<file path="src/rtl/bank_fifo_reader.sv">
// bank_fifo_reader: drains one bank of BANK_WORDS words from the ping-pong FIFO onto a valid/ready stream.
// Define BANK_FIFO_READER_ERR_EN to enable the sticky protocol error flag.
module bank_fifo_reader #(
    parameter int BANK_WORDS = 128
) (
    input  logic        clk,
    input  logic        rst,
    input  logic        start,
    output logic        busy,
    output logic        done,
    output logic        fifo_trigger,
    input  logic [15:0] fifo_data,
    input  logic        fifo_done,
    output logic [15:0] out_data,
    output logic        out_valid,
    input  logic        out_ready,
    output logic        out_last,
    output logic        err
);
    typedef enum logic [1:0] {IDLE, READ, DRAIN} state_t;
    state_t      state, state_n;
    logic [7:0]  req_left, req_n, out_left, out_n;
    logic [1:0]  occ, occ_n, wr_idx;
    logic [15:0] mem [3];
    logic [15:0] mem_n [3];
    logic        pend, push, pop, last_acc, trig_n, load;

    assign out_data  = mem[0];
    assign out_valid = occ != 2'd0;
    assign out_last  = out_valid && out_left == 8'd1;

    always_comb begin
        pop      = out_valid && out_ready;
        push     = fifo_done && pend;
        last_acc = pop && out_last;
        load     = state == IDLE && start;
        occ_n    = occ + {1'b0, push} - {1'b0, pop};
        wr_idx   = occ - {1'b0, pop};
        req_n    = load ? 8'(BANK_WORDS) : req_left - {7'd0, push};
        out_n    = load ? 8'(BANK_WORDS) : out_left - {7'd0, pop};
        state_n  = state == IDLE ? (start ? READ : IDLE) :
                   last_acc ? IDLE :
                   (state == READ && req_left == 8'd0 && !pend) ? DRAIN : state;
        // a trigger in flight already owns one buffer slot and one remaining word
        trig_n   = state_n == READ && req_n > {7'd0, fifo_trigger} &&
                   {1'b0, occ_n} + {2'd0, fifo_trigger} < 3'd3;
        mem_n[0] = (push && wr_idx == 2'd0) ? fifo_data : pop ? mem[1] : mem[0];
        mem_n[1] = (push && wr_idx == 2'd1) ? fifo_data : pop ? mem[2] : mem[1];
        mem_n[2] = (push && wr_idx == 2'd2) ? fifo_data : pop ? 16'd0 : mem[2];
    end

    always_ff @(posedge clk or posedge rst) begin
        if (rst) begin
            state        <= IDLE;
            req_left     <= 8'd0;
            out_left     <= 8'd0;
            occ          <= 2'd0;
            pend         <= 1'b0;
            fifo_trigger <= 1'b0;
            busy         <= 1'b0;
            done         <= 1'b0;
            mem          <= '{default: 16'd0};
        end else begin
            state        <= state_n;
            req_left     <= req_n;
            out_left     <= out_n;
            occ          <= occ_n;
            pend         <= fifo_trigger;
            fifo_trigger <= trig_n;
            busy         <= state_n != IDLE;
            done         <= last_acc;
            mem          <= mem_n;
        end
    end

`ifdef BANK_FIFO_READER_ERR_EN
    always_ff @(posedge clk or posedge rst) begin
        if (rst)
            err <= 1'b0;
        else if ((fifo_done && !pend) || (start && busy))
            err <= 1'b1;
    end
`else
    assign err = 1'b0;
`endif
endmodule

</file>
<file path="config.mk">
export PLATFORM = ihp-sg13g2
export DESIGN_NAME = bank_fifo_reader
export DESIGN_NICKNAME = d
export VERILOG_FILES = /design/src/rtl/bank_fifo_reader.sv
export SDC_FILE = /design/constraint.sdc
export NUM_CORES = 1
export LEC_CHECK = 0
export BUFFER_PORTS_ARGS = -buffer_cell sg13g2_buf_2
export CAP_MARGIN = 20
export CORE_UTILIZATION = 55
export CTS_BUF_LIST = sg13g2_buf_16
export DETAILED_ROUTE_END_ITERATION = 10
export GPL_TIMING_DRIVEN = 0
export MAX_ROUTING_LAYER = Metal4
export PLACE_DENSITY = 0.78
export SYNTH_ARGS = -nofsm -noshare
export SYNTH_HDL_FRONTEND = slang
export SYNTH_SLANG_ARGS = --single-unit
</file>
<file path="constraint.sdc">
create_clock -name clk -period 1.88 [get_ports clk]
set_input_delay 0.188 -clock clk [delete_from_list [all_inputs] [get_ports clk]]
set_output_delay 0.188 -clock clk [all_outputs]
set_load 0.05 [all_outputs]
</file>
Yosys cells after proc, flatten, opt, wreduce, memory -nomap -nowiden
Cells that the tools add are included.
Widths: inputs -> output; s select.
{"block": "totals", "inputBits": 21, "out_inout_bits": 22, "reg_bits": 72, "wordCells": 57}
{"block": "op_classes", "n_eq_ne": 5, "add_sub_neg": 6, "order_cmp": 2, "reduce_logical": 21, "n_mux": 12}
{"operator": "$mux 16", "n": 6}
{"operator": "$mux 8", "n": 2}
{"operator": "$sub 8x1->8", "n": 2}
{"operator": "$logic_and 1x1->1", "n": 12}
{"operator": "$reduce_bool 2->1", "n": 5}
{"operator": "$eq 8x1->1 const B", "n": 1}
{"operator": "$gt 8x1->1", "n": 1}
{"operator": "$logic_not 8->1", "n": 1}
{"operator": "$eq 2x1->1 const B", "n": 3}
{"operator": "$mux 2", "n": 3}
{"operator": "$logic_not 2->1", "n": 2}
{"operator": "$sub 2x1->2", "n": 2}
{"operator": "$add 2x1->3", "n": 1}
{"operator": "$lt 3x2->1 const B", "n": 1}
{"operator": "$add 2x1->2", "n": 1}
{"operator": "$eq 2x2->1 const B", "n": 1}
{"operator": "$logic_not 1->1", "n": 1}
{"operator": "$mux 1", "n": 1}

Logic depth before layout (Yosys ltp)
Gate-level depths: netlist of run 1.
{"block": "depth", "depth_word": 9, "depth_mapped": 8, "ltp_nobuf": 5}

Worst setup path after synthesis of run 1
Ideal clock, no wire load.
{"block": "synth_path", "kind": "register to register", "start": "reg out_left[1]", "end": "reg fifo_trigger", "synth_period_minus_slack_ns": 1.361, "required_time_ns": 1.755, "n_path_buf": 1, "setup_time_ns": 0.125, "t_arrival_ns": 1.235, "stages_incl_launch_ff": 7, "setup_slack_ns": 0.519, "cell_sequence": "dfrbpq_1 > or4_1 > nor4_2 > and2_1 > buf_8 > and2_1 > nor4_2"}
{"block": "synth_via", "elab_chain_cells": 8}
{"item": "start: declaration", "line": "22", "source": "logic [7:0] req_left, req_n, out_left, out_n;"}
{"item": "start signal: assignment", "line": "66", "source": "out_left <= out_n;"}
{"item": "$eq 8x1->1", "line": "30", "source": "assign out_last = out_valid && out_left == 8'd1;"}
{"item": "$logic_and 1x1->1", "line": "30"}
{"item": "via out_last", "line": "17", "source": "output logic out_last,"}
{"item": "$logic_and 1x1->1", "line": "35", "source": "last_acc = pop && out_last;"}
{"item": "via last_acc", "line": "26", "source": "logic pend, push, pop, last_acc, trig_n, load;"}
{"item": "$mux 2", "line": "42", "source": "last_acc ? IDLE :"}
{"item": "$mux 2", "line": "41", "source": "state_n = state == IDLE ? (start ? READ : IDLE) :"}
{"item": "$eq 2x1->1", "line": "45", "source": "trig_n = state_n == READ && req_n > {7'd0, fifo_trigger} &&"}
{"item": "$logic_and 1x1->1 (2 in series)", "line": "45"}
{"item": "via trig_n", "line": "26"}
{"item": "end signal: assignment", "line": "69", "source": "fifo_trigger <= trig_n;"}
{"item": "end: declaration", "line": "11", "source": "output logic fifo_trigger,"}
The timed path passes the listed nets, and every way through them passes these cells.
A chain may end at the register's enable or synchronous reset.

Worst setup path after layout of run 1
{"block": "layout_path", "start": "reg occ[0]", "end": "reg mem (netlist bit out_data[8])"}
{"block": "layout_via", "elab_chain_cells": 6, "word_cells_on_any_way": 7, "classes_between": "add/sub (1); mux (1); reduce/logical (5)"}
{"item": "start: declaration", "line": "23", "source": "logic [1:0] occ, occ_n, wr_idx;"}
{"item": "start signal: assignment", "line": "67", "source": "occ <= occ_n;"}
{"item": "$reduce_bool 2->1", "line": "29", "source": "assign out_valid = occ != 2'd0;"}
{"item": "$logic_and 1x1->1", "line": "33", "source": "pop = out_valid && out_ready;"}
{"item": "$sub 2x1->2", "line": "38", "source": "wr_idx = occ - {1'b0, pop};"}
{"item": "$logic_not 2->1", "line": "47", "source": "mem_n[0] = (push && wr_idx == 2'd0) ? fifo_data : pop ? mem[1] : mem[0];"}
{"item": "$logic_and 1x1->1", "line": "47"}
{"item": "$mux 16 / $reduce_bool 2->1 (equally long branches)"}
{"item": "end signal: assignment", "line": "72", "source": "mem <= mem_n;"}
{"item": "end: declaration", "line": "24", "source": "logic [15:0] mem [3];"}
Parallel ways exist; a longest one is shown, timed or not.

==> results of run 1 <==
## sequential cells by signal, indices dropped and copies added, names as in the netlist, 2 cells and up
signal / flops
req_left: 8
out_data: 16
out_left: 8
state: 2
occ: 2
mem: 32
## worst reg2reg max path, stage delays in order, from the launching register on
cell	delay, ps
dfrbpq_1	180
buf_8	80
o21ai_1	100
buf_4	130
buf_1	260
buf_8	150
buf_1	260
mux2_1	240
mux2_1	120
## synth_stat cells (all sizes together)
| library cell | instances | area share |
|---|---|---|
| a21o | 1 | 0.0020 |
| a21oi | 9 | 0.013 |
| a221oi | 1 | 0.0022 |
| a22oi | 16 | 0.027 |
| and2 | 3 | 0.0042 |
| and3 | 1 | 0.0020 |
| and4 | 1 | 0.0022 |
| buf | 35 | 0.065 |
| dfrbpq | 72 | 0.54 |
| inv | 22 | 0.018 |
| mux2 | 64 | 0.18 |
| nand2 | 12 | 0.013 |
| nand2b | 5 | 0.0070 |
| nand3b | 4 | 0.0078 |
| nand4 | 1 | 0.0017 |
| nor2 | 21 | 0.024 |
| nor2b | 5 | 0.0070 |
| nor3 | 8 | 0.015 |
| nor4 | 7 | 0.020 |
| o21ai | 8 | 0.011 |
| or2 | 4 | 0.0056 |
| or4 | 1 | 0.0022 |
| tielo | 1 | 0.0011 |
| xnor2 | 9 | 0.020 |
| xor2 | 3 | 0.0067 |
## layer usage
layer / GRT usage / wire (um)
Metal4: 0.002714 / 197
Metal5: - / 0
Metal2: 0.1995 / 5912
Metal3: 0.1166 / 4578
## metrics by stage
stage	power (mW)	util	hold slack, ps
after floorplan	2.102	-	279.7
after global placement	2.130	0.6000	239.4
after detailed placement	2.132	0.6165	242.8
after CTS	3.971	0.6878	156.5
after global routing	4.044	0.6878	150.3
final	3.949	0.6878	172.2
## kinds of logic after synthesis
logic type | count (synthesis) | share of synthesized area
DFF | 72 | 0.5431
other | 1 | 0.001117
AOI/OAI and AO/OA | 35 | 0.05466
buffers and inverters | 57 | 0.08381
and+or+nand+nor | 73 | 0.1117
xor gates and xnor gates | 12 | 0.02682
muxes | 64 | 0.1788
## final cells by class
| class | count | area [um^2] |
|---|---|---|
| inverters | 22 | 119.8 |
| tie cells | 1 | 7.258 |
| repair buffers | 66 | 551.6 |
| multi-input cells | 184 | 2417 |
| plain buffers | 35 | 424.6 |
| clock inverters | 8 | 43.55 |
| fillers | 495 | 3569 |
| flip-flops and latches | 72 | 3527 |
| clock buffers | 17 | 771.1 |
## report_power, final
part	internal, mW	switching [mW]
combinational	0.0174	0.0359
sequential	2.06	0
clock	1.31	0.519
total	3.39	0.554
## final timing paths
check,startpoint,endpoint,slack [ps]
worst max-delay path,occ[0]$_DFF_PP0_,out_data[8]$_DFFE_PP0P_,260
worst min-delay path,fifo_data[10],mem[10]$_DFFE_PP0P_,170
worst max register to register,occ[0]$_DFF_PP0_,out_data[8]$_DFFE_PP0P_,260
worst min register to register,fifo_trigger$_DFF_PP0_,pend$_DFF_PP0_,250
max in group asynchronous,rst,req_left[4]$_DFF_PP0_,870
min in group asynchronous,rst,req_left[2]$_DFF_PP0_,450
==> flow_summary.json, run 1 <==
{
  "numCtsBuffers": 17,
  "critPathMaxStageDelay_ps": 260,
  "path_depth": 8,
  "drtPass1Iterations": 4,
  "cts_root_buf": "buf_16",
  "netlist_instances": 314,
  "slew_viol_final": 0,
  "reg2reg_depth": 8,
  "placed_area_um2": 7047,
  "cp.required_ps": 1970,
  "wl_per_cell_um": 26.39,
  "drc": 0,
  "final_cells": 405,
  "place_hpwl_mm": 7.863,
  "yosysSeqAreaShare": 0.5431,
  "placementRows": 28,
  "final_cell_area_um2": 7862,
  "final-hold-violation-count": 0,
  "overflow": 0,
  "drtIter0Drc": 153,
  "path_class": "flop to flop",
  "postRouteAntennaNets": 0,
  "clock_sinks": 72,
  "grt_pass1_vias": 2753,
  "mostFrequentLayoutCells": "dfrbpq_1, mux2_1, buf_2, buf_1, inv_1",
  "syn_to_final_growth_pct": 21.03,
  "tns_ps": 0,
  "critPathBufInv": 5,
  "nets": 420,
  "preCtsSetupSlack_ps": 144.5,
  "num_antenna_cells": 0,
  "clock.fmax_mhz": 616.6,
  "antenna_found_initial": 0,
  "routed_wl_mm": 10.69,
  "p_per_area_nw_per_um2": 502.3,
  "synthesis.nets": 335,
  "whs_path_depth": 3,
  "cp-start-kind": "flop",
  "synth.avg_cell_area_um2": 20.69,
  "start_util": 0.5683,
  "clock_path_buffers": 2,
  "ys_warn_count": 1,
  "drv_fanout": 1,
  "syn_area_um2": 6496,
  "taps": 0,
  "fin_crit_ps": 1622,
  "hp-class": "input pin to flop",
  "cts_setup_buffers": 0,
  "clock_latency_ps": 210,
  "crit_chain": "buf_8 > o21ai_1 > buf_4 > buf_1 > buf_8 > buf_1 > mux2_1 > mux2_1",
  "cts_tree": "built",
  "cpLargestDelayFamily": "buffers and inverters",
  "dp_cells": 380,
  "finalClockSkew_ps": 11.29,
  "die_x_um": 143.7,
  "violations": "max-fanout violations",
  "die_area_um2": 20640,
  "final_common_cell": "dfrbpq_1",
  "synthDistinctLibCells": 31,
  "max_slew.worst_pin.slew_ps": 418.9,
  "gp_congestion": 0.5783,
  "cp_slowest_cell": "buf_1",
  "rsz0062_at_grt": "no",
  "end_kind": "flop",
  "setup_ws_ps": 258.2,
  "p_leak_nw": 289.6,
  "synth_seq_cells": 72,
  "drive_above_1_share": 0.2025,
  "min_period_over_period": 0.8627,
  "htreeDepth": 4,
  "ios": 43,
  "status": "complete, but fails checks",
  "grt_pass1_wl_mm": 17.58,
  "core_um2": 11430,
  "cts_hold_buf": 0,
  "post_cts_resized": 0,
  "maxCapViolCount": 0,
  "vias": 2480,
  "die-height_um": 143.7,
  "grt_max_degree": 17,
  "grt.total_usage": 0.1072,
  "peakVddDrop_mv": 4.155,
  "slew-limit-headroom": 0.8329,
  "viasPerCell": 6.123,
  "setup_viol": 0,
  "clkSlewWorstSetupHoldPaths_ps": 20,
  "portBuffers": 40,
  "cp.arrival_ps": 1720,
  "worstPathMaxFanout": 8
}
Note: power is estimated with default switching activity, not from simulation.
==> run 2: changes to the inputs <==
--- a/config.mk
+++ b/config.mk
@@ -8,7 +8,6 @@
 export BUFFER_PORTS_ARGS = -buffer_cell sg13g2_buf_2
 export CAP_MARGIN = 20
 export CORE_UTILIZATION = 55
-export CTS_BUF_LIST = sg13g2_buf_16
 export DETAILED_ROUTE_END_ITERATION = 10
 export GPL_TIMING_DRIVEN = 0
 export MAX_ROUTING_LAYER = Metal4
==> run 2 against run 1 <==
Effect of this change: the run still ends with max-fanout violations unresolved; worst hold slack worse by 130 ps; critical path depth unchanged; via count fell by 0.12%; core utilization is 3.3 points lower; highest routed layer unchanged.
==> flow_summary.json, run 2 (synthesis results as in run 1) <==
{
  "die-height_um": 143.7,
  "core_um2": 11430,
  "gr-max-usage-layer": "Metal2",
  "r2r_slack_ps": 290,
  "grt.total_usage": 0.1057,
  "critPathMaxStageDelay_ps": 260,
  "htreeDepth": 4,
  "grt_util_metal4": 0,
  "worstPathMaxFanout": 8,
  "slew_viol_final": 0,
  "crit_chain": "buf_8 > o21ai_1 > buf_4 > buf_1 > buf_8 > buf_1 > mux2_1 > mux2_1",
  "clock_sinks": 72,
  "placed_area_um2": 7047,
  "hp-class": "input pin to flop",
  "cp.required_ps": 2100,
  "grt_pass1_wl_mm": 17.29,
  "dp_cells": 380,
  "largest_register": "mem",
  "die_area_um2": 20640,
  "placementRows": 28,
  "p_per_area_nw_per_um2": 424.2,
  "antenna_found_initial": 0,
  "grt_pass1_vias": 2722,
  "largest_register_ff_count": 32,
  "preCtsSetupSlack_ps": 144.5,
  "max_slew.worst_pin.slew_ps": 416.4,
  "reg2reg_depth": 8,
  "cp-start-kind": "flop",
  "setup_ws_ps": 286.5,
  "overflow": 0,
  "viasPerCell": 6.116,
  "power_frac_comb": 0.017,
  "syn_to_final_growth_pct": 15.20,
  "start_util": 0.5683,
  "cts_hold_buf": 0,
  "drc": 0,
  "taps": 0,
  "num_antenna_cells": 0,
  "grt_max_degree": 17,
  "numCtsBuffers": 17,
  "r2r_start": "occ[0]$_DFF_PP0_",
  "p_seq_frac": 0.648,
  "clkSlewWorstSetupHoldPaths_ps": 30,
  "clock_latency_ps": 330,
  "end_kind": "flop",
  "p_leak_nw": 297.6,
  "rsz0062_at_grt": "no",
  "final_cells": 405,
  "place_hpwl_mm": 7.863,
  "cp-startpoint": "occ[0]$_DFF_PP0_",
  "final-hold-violation-count": 0,
  "die_x_um": 143.7,
  "intPower_mw": 2.728,
  "clock.fmax_mhz": 627.6,
  "setup_viol": 0,
  "switchingPower_mw": 0.4460,
  "peakVddDrop_mv": 2.932,
  "postRouteAntennaNets": 0,
  "nets": 420,
  "ios": 43,
  "path_class": "flop to flop",
  "cts_tree": "built",
  "drtIter0Drc": 159,
  "maxCapViolCount": 0,
  "fin_crit_ps": 1593,
  "final_common_cell": "dfrbpq_1",
  "final_cell_area_um2": 7483,
  "gp_congestion": 0.5783,
  "crit_end": "out_data[8]$_DFFE_PP0P_",
  "slew-limit-headroom": 0.8340,
  "vias": 2477,
  "cp.arrival_ps": 1810,
  "wl_per_cell_um": 25.91,
  "min_period_over_period": 0.8476,
  "grtUsagemetal3": 0.1167,
  "rr_endpoint": "out_data[8]$_DFFE_PP0P_",
  "portBuffers": 40,
  "status": "complete, but fails checks",
  "grt_util_metal2": 0.1970,
  "post_cts_resized": 0,
  "drtPass1Iterations": 4,
  "cp_slowest_cell": "buf_1",
  "violations": "max-fanout violations",
  "cts_setup_buffers": 0,
  "finalClockSkew_ps": 5.363,
  "clockPowerShare": 0.335,
  "timing.hold.ws_ps": 45.61,
  "cts_root_buf": "buf_4",
  "drv_fanout": 1,
  "mostFrequentLayoutCells": "dfrbpq_1, mux2_1, buf_2, buf_1, inv_1",
  "swShare": 0.1405,
  "drive_above_1_share": 0.2025,
  "clock_path_buffers": 2,
  "routed_wl_mm": 10.50
}
==> run 2: worst max-delay path: cells and delay by family, from the launching register on <==
kind / cells / cell delay [ps]
buffers and inverters: 5 / 870
flip-flops: 1 / 180
AO/OA/AOI/OAI: 1 / 100
multiplexers: 2 / 330
==> run 2: cell type report <==
class,count,area (um^2)
timing repair buffer,66,551.6
inverter,22,119.8
buffer,35,424.6
fill,543,3948
sequential,72,3527
tie,1,7.258
clock inverter,8,43.55
clock buffer,17,391.9
multi-input combinational,184,2417
==> run 2: power by group through the flow <==
stage	registers, mW	logic, mW	clock network (mW)
final	2.06	0.0533	1.06
after global routing	2.05	0.0593	1.16
after CTS	2.06	0.0539	1.08
after detailed placement	2.08	0.0538	0
after global placement	2.08	0.0450	0
after floorplan	2.08	0.0205	0
==> run 2: worst min-delay path by stage <==
| stage | from | endpoint | cells past startpoint |
|---|---|---|---|
| after floorplan | req_left[6]$_DFF_PP0_ | req_left[6]$_DFF_PP0_ | 2 |
| after global placement | fifo_trigger$_DFF_PP0_ | pend$_DFF_PP0_ | 0 |
| after detailed placement | fifo_trigger$_DFF_PP0_ | pend$_DFF_PP0_ | 0 |
| after CTS | fifo_data[10] | mem[10]$_DFFE_PP0P_ | 3 |
| after global routing | fifo_data[10] | mem[10]$_DFFE_PP0P_ | 3 |
| final | fifo_data[10] | mem[10]$_DFFE_PP0P_ | 3 |
==> run 2: routing by layer <==
metal / routed length, um / vias up / part of all wire
Metal1: - / 1293 / -
Metal2: 5701 / 1149 / 0.54
Metal3: 4584 / 35 / 0.44
Metal4: 209 / 0 / 0.020
Metal5: 0 / - / 0
==> run 2: stage by stage <==
stage / power [mW] / util / TNS [ps]
global route: 3.272 / 0.6546 / 0
floorplan: 2.102 / - / 0
global placement: 2.130 / 0.6000 / -20760
finish: 3.174 / 0.6546 / 0
detailed placement: 2.132 / 0.6165 / 0
CTS: 3.194 / 0.6546 / 0
==> run 3: changes to the inputs <==
--- a/config.mk
+++ b/config.mk
@@ -7,11 +7,11 @@
 export LEC_CHECK = 0
 export BUFFER_PORTS_ARGS = -buffer_cell sg13g2_buf_2
 export CAP_MARGIN = 20
-export CORE_UTILIZATION = 55
+export CORE_UTILIZATION = 52
 export DETAILED_ROUTE_END_ITERATION = 10
 export GPL_TIMING_DRIVEN = 0
 export MAX_ROUTING_LAYER = Metal4
-export PLACE_DENSITY = 0.78
+export PLACE_DENSITY = 0.77
 export SYNTH_ARGS = -nofsm -noshare
 export SYNTH_HDL_FRONTEND = slang
 export SYNTH_SLANG_ARGS = --single-unit
==> constraint.sdc (replaced) <==
create_clock -name clk -period 1.3 [get_ports clk]
set_input_delay 0.13 -clock clk [delete_from_list [all_inputs] [get_ports clk]]
set_output_delay 0.13 -clock clk [all_outputs]
set_load 0.05 [all_outputs]
==> run 3 against run 2 <==
Effect of this change: the run still ends with max-fanout violations unresolved; critical path depth rose by 1; count of clock-buffer cells in the layout did not move; first-iteration DRC count fell by 21%; core utilization fell by 0.21 points; clock power rose by 46%; non-clock buffer count rose by 21; worst hold slack improved by 8.8 ps; sequential power rose by 45%; sequential share of layout area fell by 2.8 points; worst setup slack got worse by 220 ps; largest cell class unchanged.
==> flow_summary.json, run 3 (synthesis results as in run 1) <==
{
  "setup_ws_ps": 65.11,
  "viasPerCell": 5.941,
  "dp_cells": 378,
  "cp.required_ps": 1510,
  "place_hpwl_mm": 8.085,
  "r2r_start": "occ[0]$_DFF_PP0_",
  "largest_register_ff_count": 32,
  "end_kind": "flop",
  "cp.arrival_ps": 1450,
  "hp-class": "input pin to flop",
  "core_um2": 12210,
  "mostFrequentLayoutCells": "dfrbpq_1, mux2_1, buf_2",
  "min_period_over_period": 0.9499,
  "routed_wl_mm": 11.04,
  "cts_tree": "built",
  "drtPass1Iterations": 4,
  "cts_root_buf": "buf_4",
  "grt_max_degree": 17,
  "die_x_um": 146.8,
  "start_util": 0.5321,
  "p_per_area_nw_per_um2": 581.4,
  "preCtsSetupSlack_ps": -491.8,
  "clock_latency_ps": 330,
  "final_cell_area_um2": 7965,
  "setup_viol": 0,
  "path_class": "flop to flop",
  "slew_viol_final": 0,
  "grt.total_usage": 0.1024,
  "syn_to_final_growth_pct": 22.63,
  "htreeDepth": 4,
  "slew-limit-headroom": 0.8940,
  "violations": "max-fanout violations",
  "clock_path_buffers": 2,
  "largest_register": "mem",
  "worstPathMaxFanout": 8,
  "p_leak_nw": 325.5,
  "tns_ps": 0,
  "nets": 441,
  "grt_pass1_wl_mm": 17.70,
  "portBuffers": 40,
  "grtUsagemetal3": 0.1130,
  "num_antenna_cells": 0,
  "status": "complete, but fails checks",
  "final_cells": 426,
  "peakVddDrop_mv": 3.620,
  "max_slew.worst_pin.slew_ps": 265.7,
  "antenna_found_initial": 0,
  "overflow": 0,
  "gp_congestion": 0.5803,
  "die_area_um2": 21540,
  "drv_fanout": 1,
  "postRouteAntennaNets": 0,
  "rr_endpoint": "mem[30]$_DFFE_PP0P_",
  "final-hold-violation-count": 0,
  "grt_util_metal2": 0.1909,
  "maxCapViolCount": 0,
  "clock.fmax_mhz": 809.8,
  "ios": 43,
  "placementRows": 29,
  "final_common_cell": "dfrbpq_1",
  "grt_pass1_vias": 2694,
  "grt_util_metal4": 0,
  "vias": 2531,
  "taps": 0,
  "drtIter0Drc": 126,
  "placed_area_um2": 7034,
  "power.total_mw": 4.631,
  "cp-startpoint": "occ[0]$_DFF_PP0_",
  "drc": 0,
  "die-height_um": 146.8,
  "clkSlewWorstSetupHoldPaths_ps": 30,
  "wl_per_cell_um": 25.92,
  "finalClockSkew_ps": 2.511,
  "cp-start-kind": "flop",
  "clock_sinks": 72,
  "timing.hold.ws_ps": 54.37,
  "fin_crit_ps": 1235,
  "gr-max-usage-layer": "Metal2",
  "post-route-util": 0.6525,
  "reg2reg_depth": 9,
  "crit_end": "mem[30]$_DFFE_PP0P_",
  "numCtsBuffers": 17,
  "drive_above_1_share": 0.2277,
  "r2r_slack_ps": 70
}
-- run 3: area by class of cell --
type	instances	area [um^2]
fill	586	4242
sequential	72	3533
multi-input combinational	184	2428
timing repair buffer	87	996.1
buffer	35	444.5
clock buffer	17	391.9
inverter	22	121.6
clock inverter	8	43.55
tie	1	7.258
-- run 3: repair_timing --
action / 4_1_cts / 5_1_grt
endpoints found under the setup margin: 47 / 31
hold buffers: 15 / 1
setup buffers: 2 / 5
pin swaps: 2 / 4
hold endpoints to repair: 34 / 1
gates resized for setup: 23 / 11
-- run 3: report_power, final --
group / internal, mW / switching (mW) / total [mW]
Sequential: 2.97 / 0 / 2.98
Clock: 0.945 / 0.605 / 1.55
Combinational: 0.0504 / 0.0555 / 0.106
-- run 3: layer usage --
metal   part of all wire  wire length [um]
Metal2              0.55              6123
Metal3              0.43              4768
Metal4             0.013               148
Metal5                 0                 0
-- run 3: worst min path at each step --
stage	start	to	cells after the start
after floorplan	fifo_data[0]	mem[0]$_DFFE_PP0P_	2
after global placement	fifo_trigger$_DFF_PP0_	pend$_DFF_PP0_	0
after detailed placement	fifo_trigger$_DFF_PP0_	pend$_DFF_PP0_	0
after CTS	fifo_data[14]	out_data[14]$_DFFE_PP0P_	2
after global routing	start	out_left[7]$_DFF_PP0_	3
final	start	out_left[7]$_DFF_PP0_	3
-- run 3: worst max-delay path, stage by stage (launching register included) --
cell and delay [ps]:
dfrbpq_2 190, buf_8 70, buf_4 90, o21ai_1 110, buf_4 130, buf_16 80
buf_8 70, buf_8 80, mux2_1 160, mux2_1 120
